==> config.mk <==
export PLATFORM = asap7
export DESIGN_NAME = ex_hazard_ctrl
export DESIGN_NICKNAME = d
export VERILOG_FILES = /design/src/rtl/ex_hazard_ctrl.sv
export SDC_FILE = /design/constraint.sdc
export NUM_CORES = 1
export LEC_CHECK = 0
export BUFFER_PORTS_ARGS = -buffer_cell BUFx2_ASAP7_75t_R
export CAP_MARGIN = 20
export CELL_PAD_IN_SITES_DETAIL_PLACEMENT = 0
export CELL_PAD_IN_SITES_GLOBAL_PLACEMENT = 2
export CORE_ASPECT_RATIO = 1.1
export CORE_MARGIN = 1
export CORE_UTILIZATION = 40
export CORNER = BC
export CTS_BUF_LIST = BUFx16f_ASAP7_75t_R
export DETAILED_ROUTE_END_ITERATION = 12
export GPL_TIMING_DRIVEN = 0
export PLACE_DENSITY_LB_ADDON = 0.1
export SLEW_MARGIN = 20
export SYNTH_ARGS = -nofsm -noshare
export SYNTH_HDL_FRONTEND = slang
export SYNTH_SLANG_ARGS = --single-unit
==> constraint.sdc <==
# times in ps, capacitances in fF
create_clock -name clk -period 640 [get_ports clk]
set_input_delay 160 -clock clk [delete_from_list [all_inputs] [get_ports clk]]
set_output_delay 160 -clock clk [all_outputs]
set_load 2 [all_outputs]
==> src/rtl/ex_hazard_ctrl.sv <==
// ex_hazard_ctrl
// Execute-stage hazard controller. Tracks the destination tags of the
// instructions sitting in EX and MEM, produces registered operand forward
// selects for the EX muxes, detects load-use hazards (one-cycle stall plus
// bubble), honours a global hold and a branch flush, and keeps a saturating
// stall-cycle counter for performance debug.
//
// Ports:
//   clk, rstn           pipeline clock (rising edge), async active-low reset
//   hold                global freeze; no register changes while high
//   flush               taken branch/jump; the instruction in ID is squashed
//   idValid             ID holds a real instruction
//   idRs, idRt          source register numbers in ID
//   idUsesRs, idUsesRt  ID instruction actually reads Rs / Rt
//   idDest              resolved destination register of the ID instruction
//   idRegWrite          ID instruction writes a register
//   idMemRead           ID instruction is a load
//   forwardA, forwardB  EX operand selects: 00 regfile, 01 EX/MEM, 10 MEM/WB
//   stall               load-use hazard (combinational)
//   stallCount          saturating count of stall cycles
module ex_hazard_ctrl #(
    parameter int STALL_CNT_W = 16
) (
    input  logic                   clk,
    input  logic                   rstn,
    input  logic                   hold,
    input  logic                   flush,
    input  logic                   idValid,
    input  logic [4:0]             idRs,
    input  logic [4:0]             idRt,
    input  logic                   idUsesRs,
    input  logic                   idUsesRt,
    input  logic [4:0]             idDest,
    input  logic                   idRegWrite,
    input  logic                   idMemRead,
    output logic [1:0]             forwardA,
    output logic [1:0]             forwardB,
    output logic                   stall,
    output logic [STALL_CNT_W-1:0] stallCount
);

    typedef struct packed {
        logic       valid;
        logic [4:0] dest;
        logic       regWrite;
        logic       memRead;
    } tagEntry_t;

    localparam logic [1:0] FWD_RF    = 2'b00;
    localparam logic [1:0] FWD_EXMEM = 2'b01;
    localparam logic [1:0] FWD_MEMWB = 2'b10;

    localparam tagEntry_t BUBBLE = '{valid: 1'b0, dest: 5'd0, regWrite: 1'b0, memRead: 1'b0};

    localparam logic [STALL_CNT_W-1:0] CNT_MAX = {STALL_CNT_W{1'b1}};
    localparam logic [STALL_CNT_W-1:0] CNT_ONE = {{(STALL_CNT_W-1){1'b0}}, 1'b1};

    // Forward select for one operand. The EX-stage producer is younger, so
    // it is checked first. A load in EX cannot forward (its data is not ready
    // yet; that case is covered by the stall). Register 0 is never forwarded.
    function automatic logic [1:0] fwdSel(
        input tagEntry_t  exE,
        input tagEntry_t  memE,
        input logic       usesSrc,
        input logic [4:0] src
    );
        logic [1:0] sel;
        sel = FWD_RF;
        if (usesSrc && exE.valid && exE.regWrite && !exE.memRead &&
            (exE.dest != 5'd0) && (exE.dest == src)) begin
            sel = FWD_EXMEM;
        end else if (usesSrc && memE.valid && memE.regWrite &&
                     (memE.dest != 5'd0) && (memE.dest == src)) begin
            sel = FWD_MEMWB;
        end else begin
            sel = FWD_RF;
        end
        return sel;
    endfunction

    // Only the EX and MEM tags feed any decision; once an instruction leaves
    // MEM its tag has no consumer here, so no WB entry is kept.
    tagEntry_t exE_r;
    tagEntry_t memE_r;

    logic       stall_s;
    logic       bubble_s;
    tagEntry_t  idEntry_s;
    logic [1:0] fwdANext_s;
    logic [1:0] fwdBNext_s;

    // Load-use detection plus the entry/forward values captured on the next advance.
    always_comb begin
        stall_s    = 1'b0;
        bubble_s   = 1'b1;
        idEntry_s  = BUBBLE;
        fwdANext_s = FWD_RF;
        fwdBNext_s = FWD_RF;

        stall_s = idValid && !flush && exE_r.valid && exE_r.memRead &&
                  (exE_r.dest != 5'd0) &&
                  ((idUsesRs && (exE_r.dest == idRs)) ||
                   (idUsesRt && (exE_r.dest == idRt)));

        // flush outranks stall: stall_s already excludes flush.
        bubble_s = stall_s || flush || !idValid;

        if (bubble_s) begin
            idEntry_s  = BUBBLE;
            fwdANext_s = FWD_RF;
            fwdBNext_s = FWD_RF;
        end else begin
            idEntry_s  = '{valid: 1'b1, dest: idDest, regWrite: idRegWrite, memRead: idMemRead};
            fwdANext_s = fwdSel(exE_r, memE_r, idUsesRs, idRs);
            fwdBNext_s = fwdSel(exE_r, memE_r, idUsesRt, idRt);
        end
    end

    assign stall = stall_s;

    // Tag pipeline and registered forward selects; frozen while hold is high.
    always_ff @(posedge clk or negedge rstn) begin
        if (!rstn) begin
            exE_r    <= BUBBLE;
            memE_r   <= BUBBLE;
            forwardA <= FWD_RF;
            forwardB <= FWD_RF;
        end else if (hold) begin
            exE_r    <= exE_r;
            memE_r   <= memE_r;
            forwardA <= forwardA;
            forwardB <= forwardB;
        end else begin
            memE_r   <= exE_r;
            exE_r    <= idEntry_s;
            forwardA <= fwdANext_s;
            forwardB <= fwdBNext_s;
        end
    end

    // Saturating stall-cycle counter; counts only edges that actually stall.
    always_ff @(posedge clk or negedge rstn) begin
        if (!rstn) begin
            stallCount <= {STALL_CNT_W{1'b0}};
        end else if (!hold && stall_s && (stallCount != CNT_MAX)) begin
            stallCount <= stallCount + CNT_ONE;
        end else begin
            stallCount <= stallCount;
        end
    end

endmodule

* Word-level counts from Yosys, hierarchy flattened *
Cells that the tools add are included.

storage, ports and cells
  register bits after elaboration = 35
  output and inout port bits = 21
  bits of input ports = 24

cells by class
  mux-type cells = 7
  reductions and logical operators = 36
  add/subtract/negate cells = 1
  equality and inequality tests = 5

operators with widths
  cell                                           number
  logical AND 1 bit                              27
  == test 5 bit                                  4
  adder 16 x 1 -> 16 bit, second input constant  1
  inequality test 16 bit, second input constant  1
  two-way mux 2 bit                              6
  nonzero test 5 bit                             2
  two-way mux 8 bit                              1
  logical NOT 1 bit                              4
  logical OR 1 bit                               3

* Logic depth before layout (Yosys ltp) *
Gate-level depths: netlist of run 1.

  depth after elaboration = 9
  depth in mapped cells = 7
  gate-level depth less buffers = 6

* Least setup slack after synthesis of run 1 *
No wires, ideal clock.

  kind = in2out
  from = input idRs[4]
  to = output stall
  stages on the path = 4
  required time = 480.0 ps
  buffers on the path = 0
  arrival = 241.6 ps
  path slack = 238.4 ps
  cell sequence = XOR2x2 OA211x2 AOI22x1 NOR2x1

on the way
  cells in the longest elaborated chain, start to end = 4

RTL lines
  element             RTL line  source
  start: declaration  29        input logic [4:0] idRs,
  == test 5 bit       102       ((idUsesRs && (exE_r.dest == idRs)) ||
  logical AND 1 bit   102
  logical OR 1 bit    102
  logical AND 1 bit   101       (exE_r.dest != 5'd0) &&
  end: declaration    38        output logic stall,

No other way between the ends.

* Worst setup path in the final report of run 1 *
Same ends and word-level chain as after synthesis.

==> results of run 1 <==
[power by group]
part | switching, mW | internal [mW] | leakage [nW]
Clock | 0.0361 | 0.0724 | 1.73
Combinational | 0.0119 | 0.0146 | 14.3
Sequential | 0.00367 | 0.0588 | 3.82
Total | 0.0517 | 0.146 | 19.8
[layout make-up]
| class | count | area [um^2] | share of cell area [%] |
|---|---|---|---|
| sequential | 35 | 13.3 | 36.3 |
| tap | 64 | 1.87 | 5.11 |
| buffer | 4 | 0.365 | 0.998 |
| clock inverter | 3 | 0.175 | 0.479 |
| multi-input combinational | 111 | 13.2 | 36.2 |
| inverter | 31 | 1.36 | 3.71 |
| clock buffer | 5 | 1.60 | 4.39 |
| tie | 35 | 1.53 | 4.19 |
| timing repair buffer | 43 | 3.13 | 8.58 |
[worst register-to-register path: stages (launching register included)]
cell and delay [ps]:
DFFASRHQNx1 53, OR4x2 42, OR5x2 50, NOR2x1 16, OR4x2 20, BUFx6f 18
OR4x1 19, XNOR2x1 16
[metrics by stage]
step,power (mW),utilization [%],hold slack [ps]
2_1_floorplan,0.0822,-,37.3
3_3_place_gp,0.0898,50.7,38.5
3_5_place_dp,0.0898,50.7,38.8
4_1_cts,0.199,53.3,39.0
5_1_grt,0.203,53.3,40.4
6_report,0.198,53.3,39.1
[flip-flops by register name, indices dropped and copies added, names as in the netlist]
register	cells
exE_r	8
memE_r	7
stallCount	16
forwardA	2
forwardB	2
[path summary, 6_finish.rpt]
path | start | endpoint | slack [ps] | cells after the start
min reg2reg | forwardB[0] | forwardB[0] | 39 | 1
max reg2reg | stallCount[1] | stallCount[3] | 392 | 7
max | idRs[4] | stall | 201 | 6
max in group asynchronous | rstn | stallCount[1] | 466 | 1
min in group asynchronous | rstn | forwardA[0] | 148 | 1
min | forwardB[0] | forwardB[0] | 39 | 1
[cell usage in the layout (no fill, tap or decap), drive strengths merged]
cell type | synthesis | final
AND3 | 2 | 2
OR5 | 3 | 3
AND4 | 4 | 4
XNOR2 | 10 | 10
BUF | 4 | 52
AO32 | 2 | 2
OR3 | 12 | 12
AND2 | 5 | 5
TIEHI | 1 | 35
OA21 | 8 | 8
OA211 | 1 | 1
AND5 | 2 | 2
OR2 | 2 | 2
NOR2 | 6 | 6
NAND2 | 11 | 11
OAI21 | 4 | 4
AO21 | 1 | 1
DFFASRHQN | 35 | 35
XOR2 | 18 | 18
AOI22 | 1 | 1
OR4 | 9 | 9
AO22 | 7 | 7
OA22 | 1 | 1
OAI22 | 2 | 2
INV | 31 | 34
[kinds of logic after synthesis]
logic type                count (synthesis)
AOI/OAI and AO/OA                        27
xor gates and xnor gates                 28
buffers and inverters                    35
DFF                                      35
other                                     1
and+or+nand+nor                          56
[per-layer routing]
layer / GRT usage (%) / vias up / share of wire, % / wire (um)
M7: 0 / - / 0 / 0
M6: 0 / 0 / 0 / 0
M5: 1.84 / 0 / 3.5 / 19
M4: 2.50 / 27 / 7.6 / 41
M3: 14.1 / 86 / 51 / 277
M2: 13.6 / 1051 / 38 / 205
M1: - / 728 / - / -
==> results.toml, run 1 <==
[status]
status = "completed"

[worst_setup_path]
path_buf_inv = 2
worst_setup_path_start_kind = "input port"
cp.required_ps = 480
critical_path_class = "input port to output port"
path_delay_family = "compound AO/OA/AOI/OAI gates"
crit_arrival_ps = 279
slowest_delay_ps = 30
slowest_stage = "OA211x2"
cp_common_cell = "BUFx2"
path_cells = "BUFx2 > XOR2x2 > OA211x2 > AOI22x1 > NOR2x1 > BUFx2"
endpoint_kind = "output port"
worstPathMaxFanout = 3

[cells_and_area]
fillerInstances = 405
drive_gt1_share_pct = 38.2
area_delta_synth_final_pct = 29.2
instances_no_fill = 331
fin_nets = 290
design_area_um2 = 36.5
antenna_cells = 0

[timing]
final.period_utilization_pct = 68.7
slew_headroom_pct = 62.7
period_minus_slack_ps = 439
setup_slack_ps = 201
hold_violations = 0
fmax_mhz = 2280
clock_skew_ps = 1.76
setup-violations-final = 0
worst_pin_slew_ps = 119
maxSlewViolCount = 0
setup_tns_ps = 0
rsz0062_at_grt = "false"

[die]
die_w_um = 10.0
die_area_um2 = 108
core-area_um2 = 68.6
top_level_ports = 45
placementRows = 32
die_h_um = 10.8
start_util_pct = 41.2

[routing]
drt_pass1_iterations = 3
drc = 0
via_count = 1892
viasPerCell = 5.72
drt_iter0_markers = 30
drtAntennaViolNets = 0
wirelength_um = 543
avgRoutedWirePerCell_um = 1.64

[place]
gp_congestion = 0.556
dp_hpwl_um = 416
port-buffer-count = 43
post-place-ws_ps = 202
dp_cells = 323
placed_cell_area_um2 = 34.8

[synthesis]
yosysWarnings = 1
synth_cell_types = 32
synth-adder-area-share_pct = 0
synth_top_area_cell = "DFFASRHQNx1"
synthCells = 182
synth-simple-area-share_pct = 19.2
netlist.area_leader.share_pct = 46.9
synth_seq_cells = 35
ys_top_cells_by_area = "DFFASRHQNx1, XOR2x2, INVx1"
synth_xor_area_share_pct = 16.2
ys_seq_area_share_pct = 46.9
synth_comb_area_leader = "simple AND/OR/NAND/NOR gates"
syn_avg_cell_area_um2 = 0.155
synthTopCellsByCount = "DFFASRHQNx1, INVx1, XOR2x2, NAND2x1, OA21x2"
synth_compound_area_share_pct = 11.4
synthArstFlopShare_pct = 100
yosysMostFrequentCell = "DFFASRHQNx1"
synth-main-ff-cell = "DFFASRHQNx1"
syn_area_um2 = 28.3

[clocking]
htree_levels = 2
cts_tree = "built"
cts-resized-gates = 0
cts_sinks = 35
cts_buffers = 5
clkSlewWorstSetupHoldPaths_ps = 8
cts_setup_buffers = 0
ctsRootBufferMaster = "BUFx16f"
clk_path_buf_depth = 2
worstSkewPairLatency_ps = 31
hold_buffers = 0

[global_route]
first_global_vias = 1929
overflow = 0
grt_max_degree = 36
grt_first_pass_wirelength_um = 891
globalRouteTotalUtil_pct = 6.59

[power_and_ir_drop]
leakagePower_nw = 19.8
power_density_nw_per_um2 = 5410
ir_drop_v = 0.00167

[min_path]
hold_path_class = "flop to flop"

[run]
maxCapViolCount = 0
Power figures use the tool's default switching activity.
==> inputs of run 2 (changes only) <==
--- a/config.mk
+++ b/config.mk
@@ -11,7 +11,7 @@
 export CELL_PAD_IN_SITES_GLOBAL_PLACEMENT = 2
 export CORE_ASPECT_RATIO = 1.1
 export CORE_MARGIN = 1
-export CORE_UTILIZATION = 40
+export CORE_UTILIZATION = 37
 export CORNER = BC
 export CTS_BUF_LIST = BUFx16f_ASAP7_75t_R
 export DETAILED_ROUTE_END_ITERATION = 12
==> constraint.sdc (replaced) <==
# times in ps, capacitances in fF
create_clock -name clk -period 430 [get_ports clk]
set_input_delay 107.5 -clock clk [delete_from_list [all_inputs] [get_ports clk]]
set_output_delay 107.5 -clock clk [all_outputs]
set_load 2 [all_outputs]
==> run 2 against run 1 <==
Non-clock buffer count stayed put. Via count grew 0.42%. Cell area did not move. Total power rose by 47%. Clock skew increased by 0.45 ps. Core utilization down 3.6 points. Critical path depth stayed put. Routed wire length is 1.5% higher. Global-route usage shrank 0.50 points. Critical path type unchanged. Largest cell class unchanged.
==> results.toml, run 2 (same netlist as run 1, synthesis figures left out) <==
[place]
port-buffer-count = 43
gp_congestion = 0.554
dp_cells = 325
placed_cell_area_um2 = 34.8
dp_hpwl_um = 423
post-place-ws_ps = 96.5

[timing]
clock_skew_ps = 2.21
setup_slack_ps = 96.0
setup_tns_ps = 0
maxSlewViolCount = 0
fmax_mhz = 2990
setup-violations-final = 0
final.period_utilization_pct = 77.7
hold_violations = 0
slew_headroom_pct = 62.0
rsz0062_at_grt = "false"
worst_pin_slew_ps = 122
holdWs_ps = 38.6
period_minus_slack_ps = 334

[global_route]
grt_max_degree = 36
overflow = 0
first_global_vias = 1910
globalRouteTotalUtil_pct = 6.09
grt_first_pass_wirelength_um = 892

[power_and_ir_drop]
p_sw_share_pct = 25.6
leakagePower_nw = 19.8
switchingPower_uw = 74.6
ir_drop_v = 0.00245
power.total_uw = 291
pwr-share-clk_pct = 54.4
combPwrFrac_pct = 13.5
power_density_nw_per_um2 = 7960
p_int_uw = 216
seqPwrFrac_pct = 32.1

[clocking]
cts_buffers = 5
ctsRootBufferMaster = "BUFx16f"
cts_setup_buffers = 0
htree_levels = 2
clk_path_buf_depth = 2
hold_buffers = 0
cts_sinks = 35
cts_tree = "built"
cts-resized-gates = 0
worstSkewPairLatency_ps = 32
clkSlewWorstSetupHoldPaths_ps = 8

[routing]
viasPerCell = 5.72
drtAntennaViolNets = 0
avgRoutedWirePerCell_um = 1.66
drt_pass1_iterations = 3
drc = 0
drt_iter0_markers = 36
via_count = 1900
wirelength_um = 551

[die]
die_h_um = 11.2
die_w_um = 10.3
top_level_ports = 45
die_area_um2 = 115
core-area_um2 = 73.6
placementRows = 33
start_util_pct = 38.4

[cells_and_area]
top_register = "stallCount"
design_area_um2 = 36.5
drive_gt1_share_pct = 38.0
reg_top3 = "stallCount: 16 flops, exE_r: 8 flops, memE_r: 7 flops"
instances_no_fill = 332
largest_reg_flops = 16
final_cell_mix = "BUFx2, DFFASRHQNx1, TIEHIx1"
final_util_pct = 49.6
antenna_cells = 0
fillerInstances = 424
area_delta_synth_final_pct = 29.2
final_common_cell = "BUFx2"
fin_nets = 290

[worst_setup_path]
cp.required_ps = 323
critical_path_class = "input port to output port"
slowest_delay_ps = 30
crit_arrival_ps = 227
worstPathMaxFanout = 3
path_cells = "BUFx2 > XOR2x2 > OA211x2 > AOI22x1 > NOR2x1 > BUFx2"
worst_setup_path_start_kind = "input port"
endpoint_kind = "output port"
cp_common_cell = "BUFx2"
path_buf_inv = 2
slowest_stage = "OA211x2"
path_delay_family = "compound AO/OA/AOI/OAI gates"

[run]
maxCapViolCount = 0

[min_path]
hold_path_class = "flop to flop"

[status]
status = "completed"
==> run 2: cell count changes in the layout (fill, tap and decap cells not counted), sizes merged <==
cell and delta:
INV -1
==> run 2: final cells by class <==
type | instances | area [um^2] | share of cell area [%]
flip-flops and latches | 35 | 13.3 | 36.3
multi-input cells | 111 | 13.2 | 36.2
repair buffers | 43 | 3.13 | 8.58
well taps | 66 | 1.92 | 5.27
clock buffers | 5 | 1.60 | 4.39
tie cells | 35 | 1.53 | 4.19
inverters | 31 | 1.36 | 3.71
plain buffers | 4 | 0.365 | 0.998
clock inverters | 2 | 0.117 | 0.319
==> run 2: power by group through the flow <==
stage / Combinational, mW / Sequential (mW) / Clock [mW]
finish: 0.0393 / 0.0932 / 0.158
floorplan: 0.0290 / 0.0933 / 0
global placement: 0.0393 / 0.0945 / 0
CTS: 0.0395 / 0.0933 / 0.160
detailed placement: 0.0393 / 0.0945 / 0
global route: 0.0413 / 0.0935 / 0.164
==> run 2: worst reg2reg max path, stage by stage, from the launching register on <==
cell,delay (ps)
DFFASRHQNx1,53
OR4x2,42
OR5x2,51
NOR2x1,15
OR4x2,20
BUFx6f,18
OR4x1,19
XNOR2x1,16
==> run 2: metal layers <==
layer / part of all wire (%) / routed length, um / global-route usage [%]
M2: 39 / 217 / 12.6
M3: 48 / 267 / 12.5
M4: 8.2 / 45 / 2.41
M5: 3.8 / 21 / 2.21
M6: 0 / 0 / 0
M7: 0 / 0 / 0
==> run 2: final timing paths <==
check | start | end | slack (ps) | depth (start not counted)
min reg2reg | forwardB[0] | forwardB[0] | 39 | 1
max in group asynchronous | rstn | stallCount[13] | 310 | 1
max | idRs[4] | stall | 96 | 6
max reg2reg | stallCount[1] | stallCount[3] | 183 | 7
min in group asynchronous | rstn | exE_r[4] | 95 | 1
min | forwardB[0] | forwardB[0] | 39 | 1
==> inputs of run 3 (changes only) <==
--- a/config.mk
+++ b/config.mk
@@ -11,7 +11,7 @@
 export CELL_PAD_IN_SITES_GLOBAL_PLACEMENT = 2
 export CORE_ASPECT_RATIO = 1.1
 export CORE_MARGIN = 1
-export CORE_UTILIZATION = 37
+export CORE_UTILIZATION = 34
 export CORNER = BC
 export CTS_BUF_LIST = BUFx16f_ASAP7_75t_R
 export DETAILED_ROUTE_END_ITERATION = 12
==> constraint.sdc (replaced) <==
# times in ps, capacitances in fF
create_clock -name clk -period 290 [get_ports clk]
set_input_delay 72.5 -clock clk [delete_from_list [all_inputs] [get_ports clk]]
set_output_delay 72.5 -clock clk [all_outputs]
set_load 2 [all_outputs]
==> run 3 against run 2 <==
Critical path depth shrank 1. Setup slack worse by 78 ps. Hold slack improved by 0.12 ps. Core utilization shrank 4.7 points. Critical path type is now flop to output port. Largest power group unchanged.
==> results.toml, run 3 (same netlist as run 1, synthesis figures left out) <==
[routing]
highest_layer = "M5"
drt_pass1_iterations = 3
avgRoutedWirePerCell_um = 1.66
wl_m4_um = 42
viasPerCell = 5.53
routed-wl-m3_um = 278
drt_iter0_markers = 28
wirelength_um = 561
via_count = 1863
wirelength_m2_um = 215
drc = 0
drtAntennaViolNets = 0

[timing]
slew_headroom_pct = 62.3
rsz0062_at_grt = "false"
final.period_utilization_pct = 93.6
maxSlewViolCount = 0
fmax_mhz = 3680
hold_violations = 0
setup-violations-final = 0
worst_pin_slew_ps = 121
clock_skew_ps = 2.05
setup_tns_ps = 0
period_minus_slack_ps = 272
holdWs_ps = 38.7

[global_route]
grt_max_degree = 36
globalRouteTotalUtil_pct = 5.84
grt_first_pass_wirelength_um = 908
overflow = 0
first_global_vias = 1943

[cells_and_area]
reg_top3 = "stallCount: 16 flops, exE_r: 8 flops, memE_r: 7 flops"
fin_nets = 290
final_common_cell = "BUFx2"
antenna_cells = 0
area_delta_synth_final_pct = 29.9
largest_reg_flops = 16
drive_gt1_share_pct = 38.2
design_area_um2 = 36.7
instances_no_fill = 337
final_cell_mix = "BUFx2, DFFASRHQNx1, TIEHIx1"
top_register = "stallCount"

[worst_setup_path]
cp.required_ps = 218
slowest_stage = "DFFASRHQNx1"
path_cells = "XOR2x2 > OA211x2 > AOI22x1 > NOR2x1 > BUFx2"
worst_setup_path_start_kind = "flop"
endpoint_kind = "output port"
critical_path_class = "flop to output port"
worstPathMaxFanout = 4
slowest_delay_ps = 53
crit_arrival_ps = 199

[clocking]
cts_buffers = 5
clk_path_buf_depth = 2
ctsRootBufferMaster = "BUFx16f"
htree_levels = 2
cts_setup_buffers = 0
clkSlewWorstSetupHoldPaths_ps = 8
cts_tree = "built"
cts-resized-gates = 0
worstSkewPairLatency_ps = 31
cts_sinks = 35
hold_buffers = 0

[die]
top_level_ports = 45
die_area_um2 = 124
core-area_um2 = 81.6
die_w_um = 10.7
start_util_pct = 34.6
placementRows = 35
die_h_um = 11.6

[place]
gp_congestion = 0.555
dp_cells = 329
placed_cell_area_um2 = 34.9
dp_hpwl_um = 432
port-buffer-count = 43

[power_and_ir_drop]
power_density_nw_per_um2 = 11900
ir_drop_v = 0.00364
leakagePower_nw = 19.9
power.total_uw = 438

[status]
status = "completed"

[min_path]
hold_path_class = "flop to flop"

[run]
maxCapViolCount = 0
-- run 3: stage by stage --
step	setup slack (ps)	utilization [%]
after CTS	19.3	45.0
after global placement	20.5	42.8
after detailed placement	20.1	42.8
after floorplan	47.8	-
after global routing	13.1	45.0
final	18.5	45.0
-- run 3: per-layer routing --
metal | vias to the layer above | GRT usage [%]
M2 | 1042 | 12.0
M3 | 68 | 11.9
M1 | 730 | -
M7 | - | 0
M4 | 23 | 2.50
M5 | 0 | 2.21
M6 | 0 | 0
-- run 3: final timing paths --
path | startpoint | to | slack [ps] | depth (start not counted)
max | exE_r[6] | stall | 18 | 5
min | forwardB[0] | forwardB[0] | 39 | 1
max reg2reg | stallCount[1] | stallCount[10] | 43 | 7
min reg2reg | forwardB[0] | forwardB[0] | 39 | 1
max in group asynchronous | rstn | forwardB[1] | 204 | 1
min in group asynchronous | rstn | memE_r[3] | 59 | 1
-- run 3: where the power goes --
group	internal, mW	switching, mW	total [mW]
clock	0.160	0.0810	0.241
combinational	0.0321	0.0261	0.0583
sequential	0.130	0.00838	0.138
-- run 3: critical path, delay by kind of cell, from the launching register on --
kind                      cells  cell delay, ps
AOI/OAI and AO/OA             2              46
buffers and inverters         1              21
xor gates and xnor gates      1              26
and+or+nand+nor               1              20
DFF                           1              53
-- run 3: layout make-up --
cell class	count	area (um^2)
plain buffers	4	0.365
clock buffers	5	1.60
clock inverters	3	0.190
fillers	476	44.9
inverters	31	1.36
multi-input cells	111	13.2
flip-flops and latches	35	13.3
well taps	70	2.04
tie cells	35	1.53
repair buffers	43	3.13
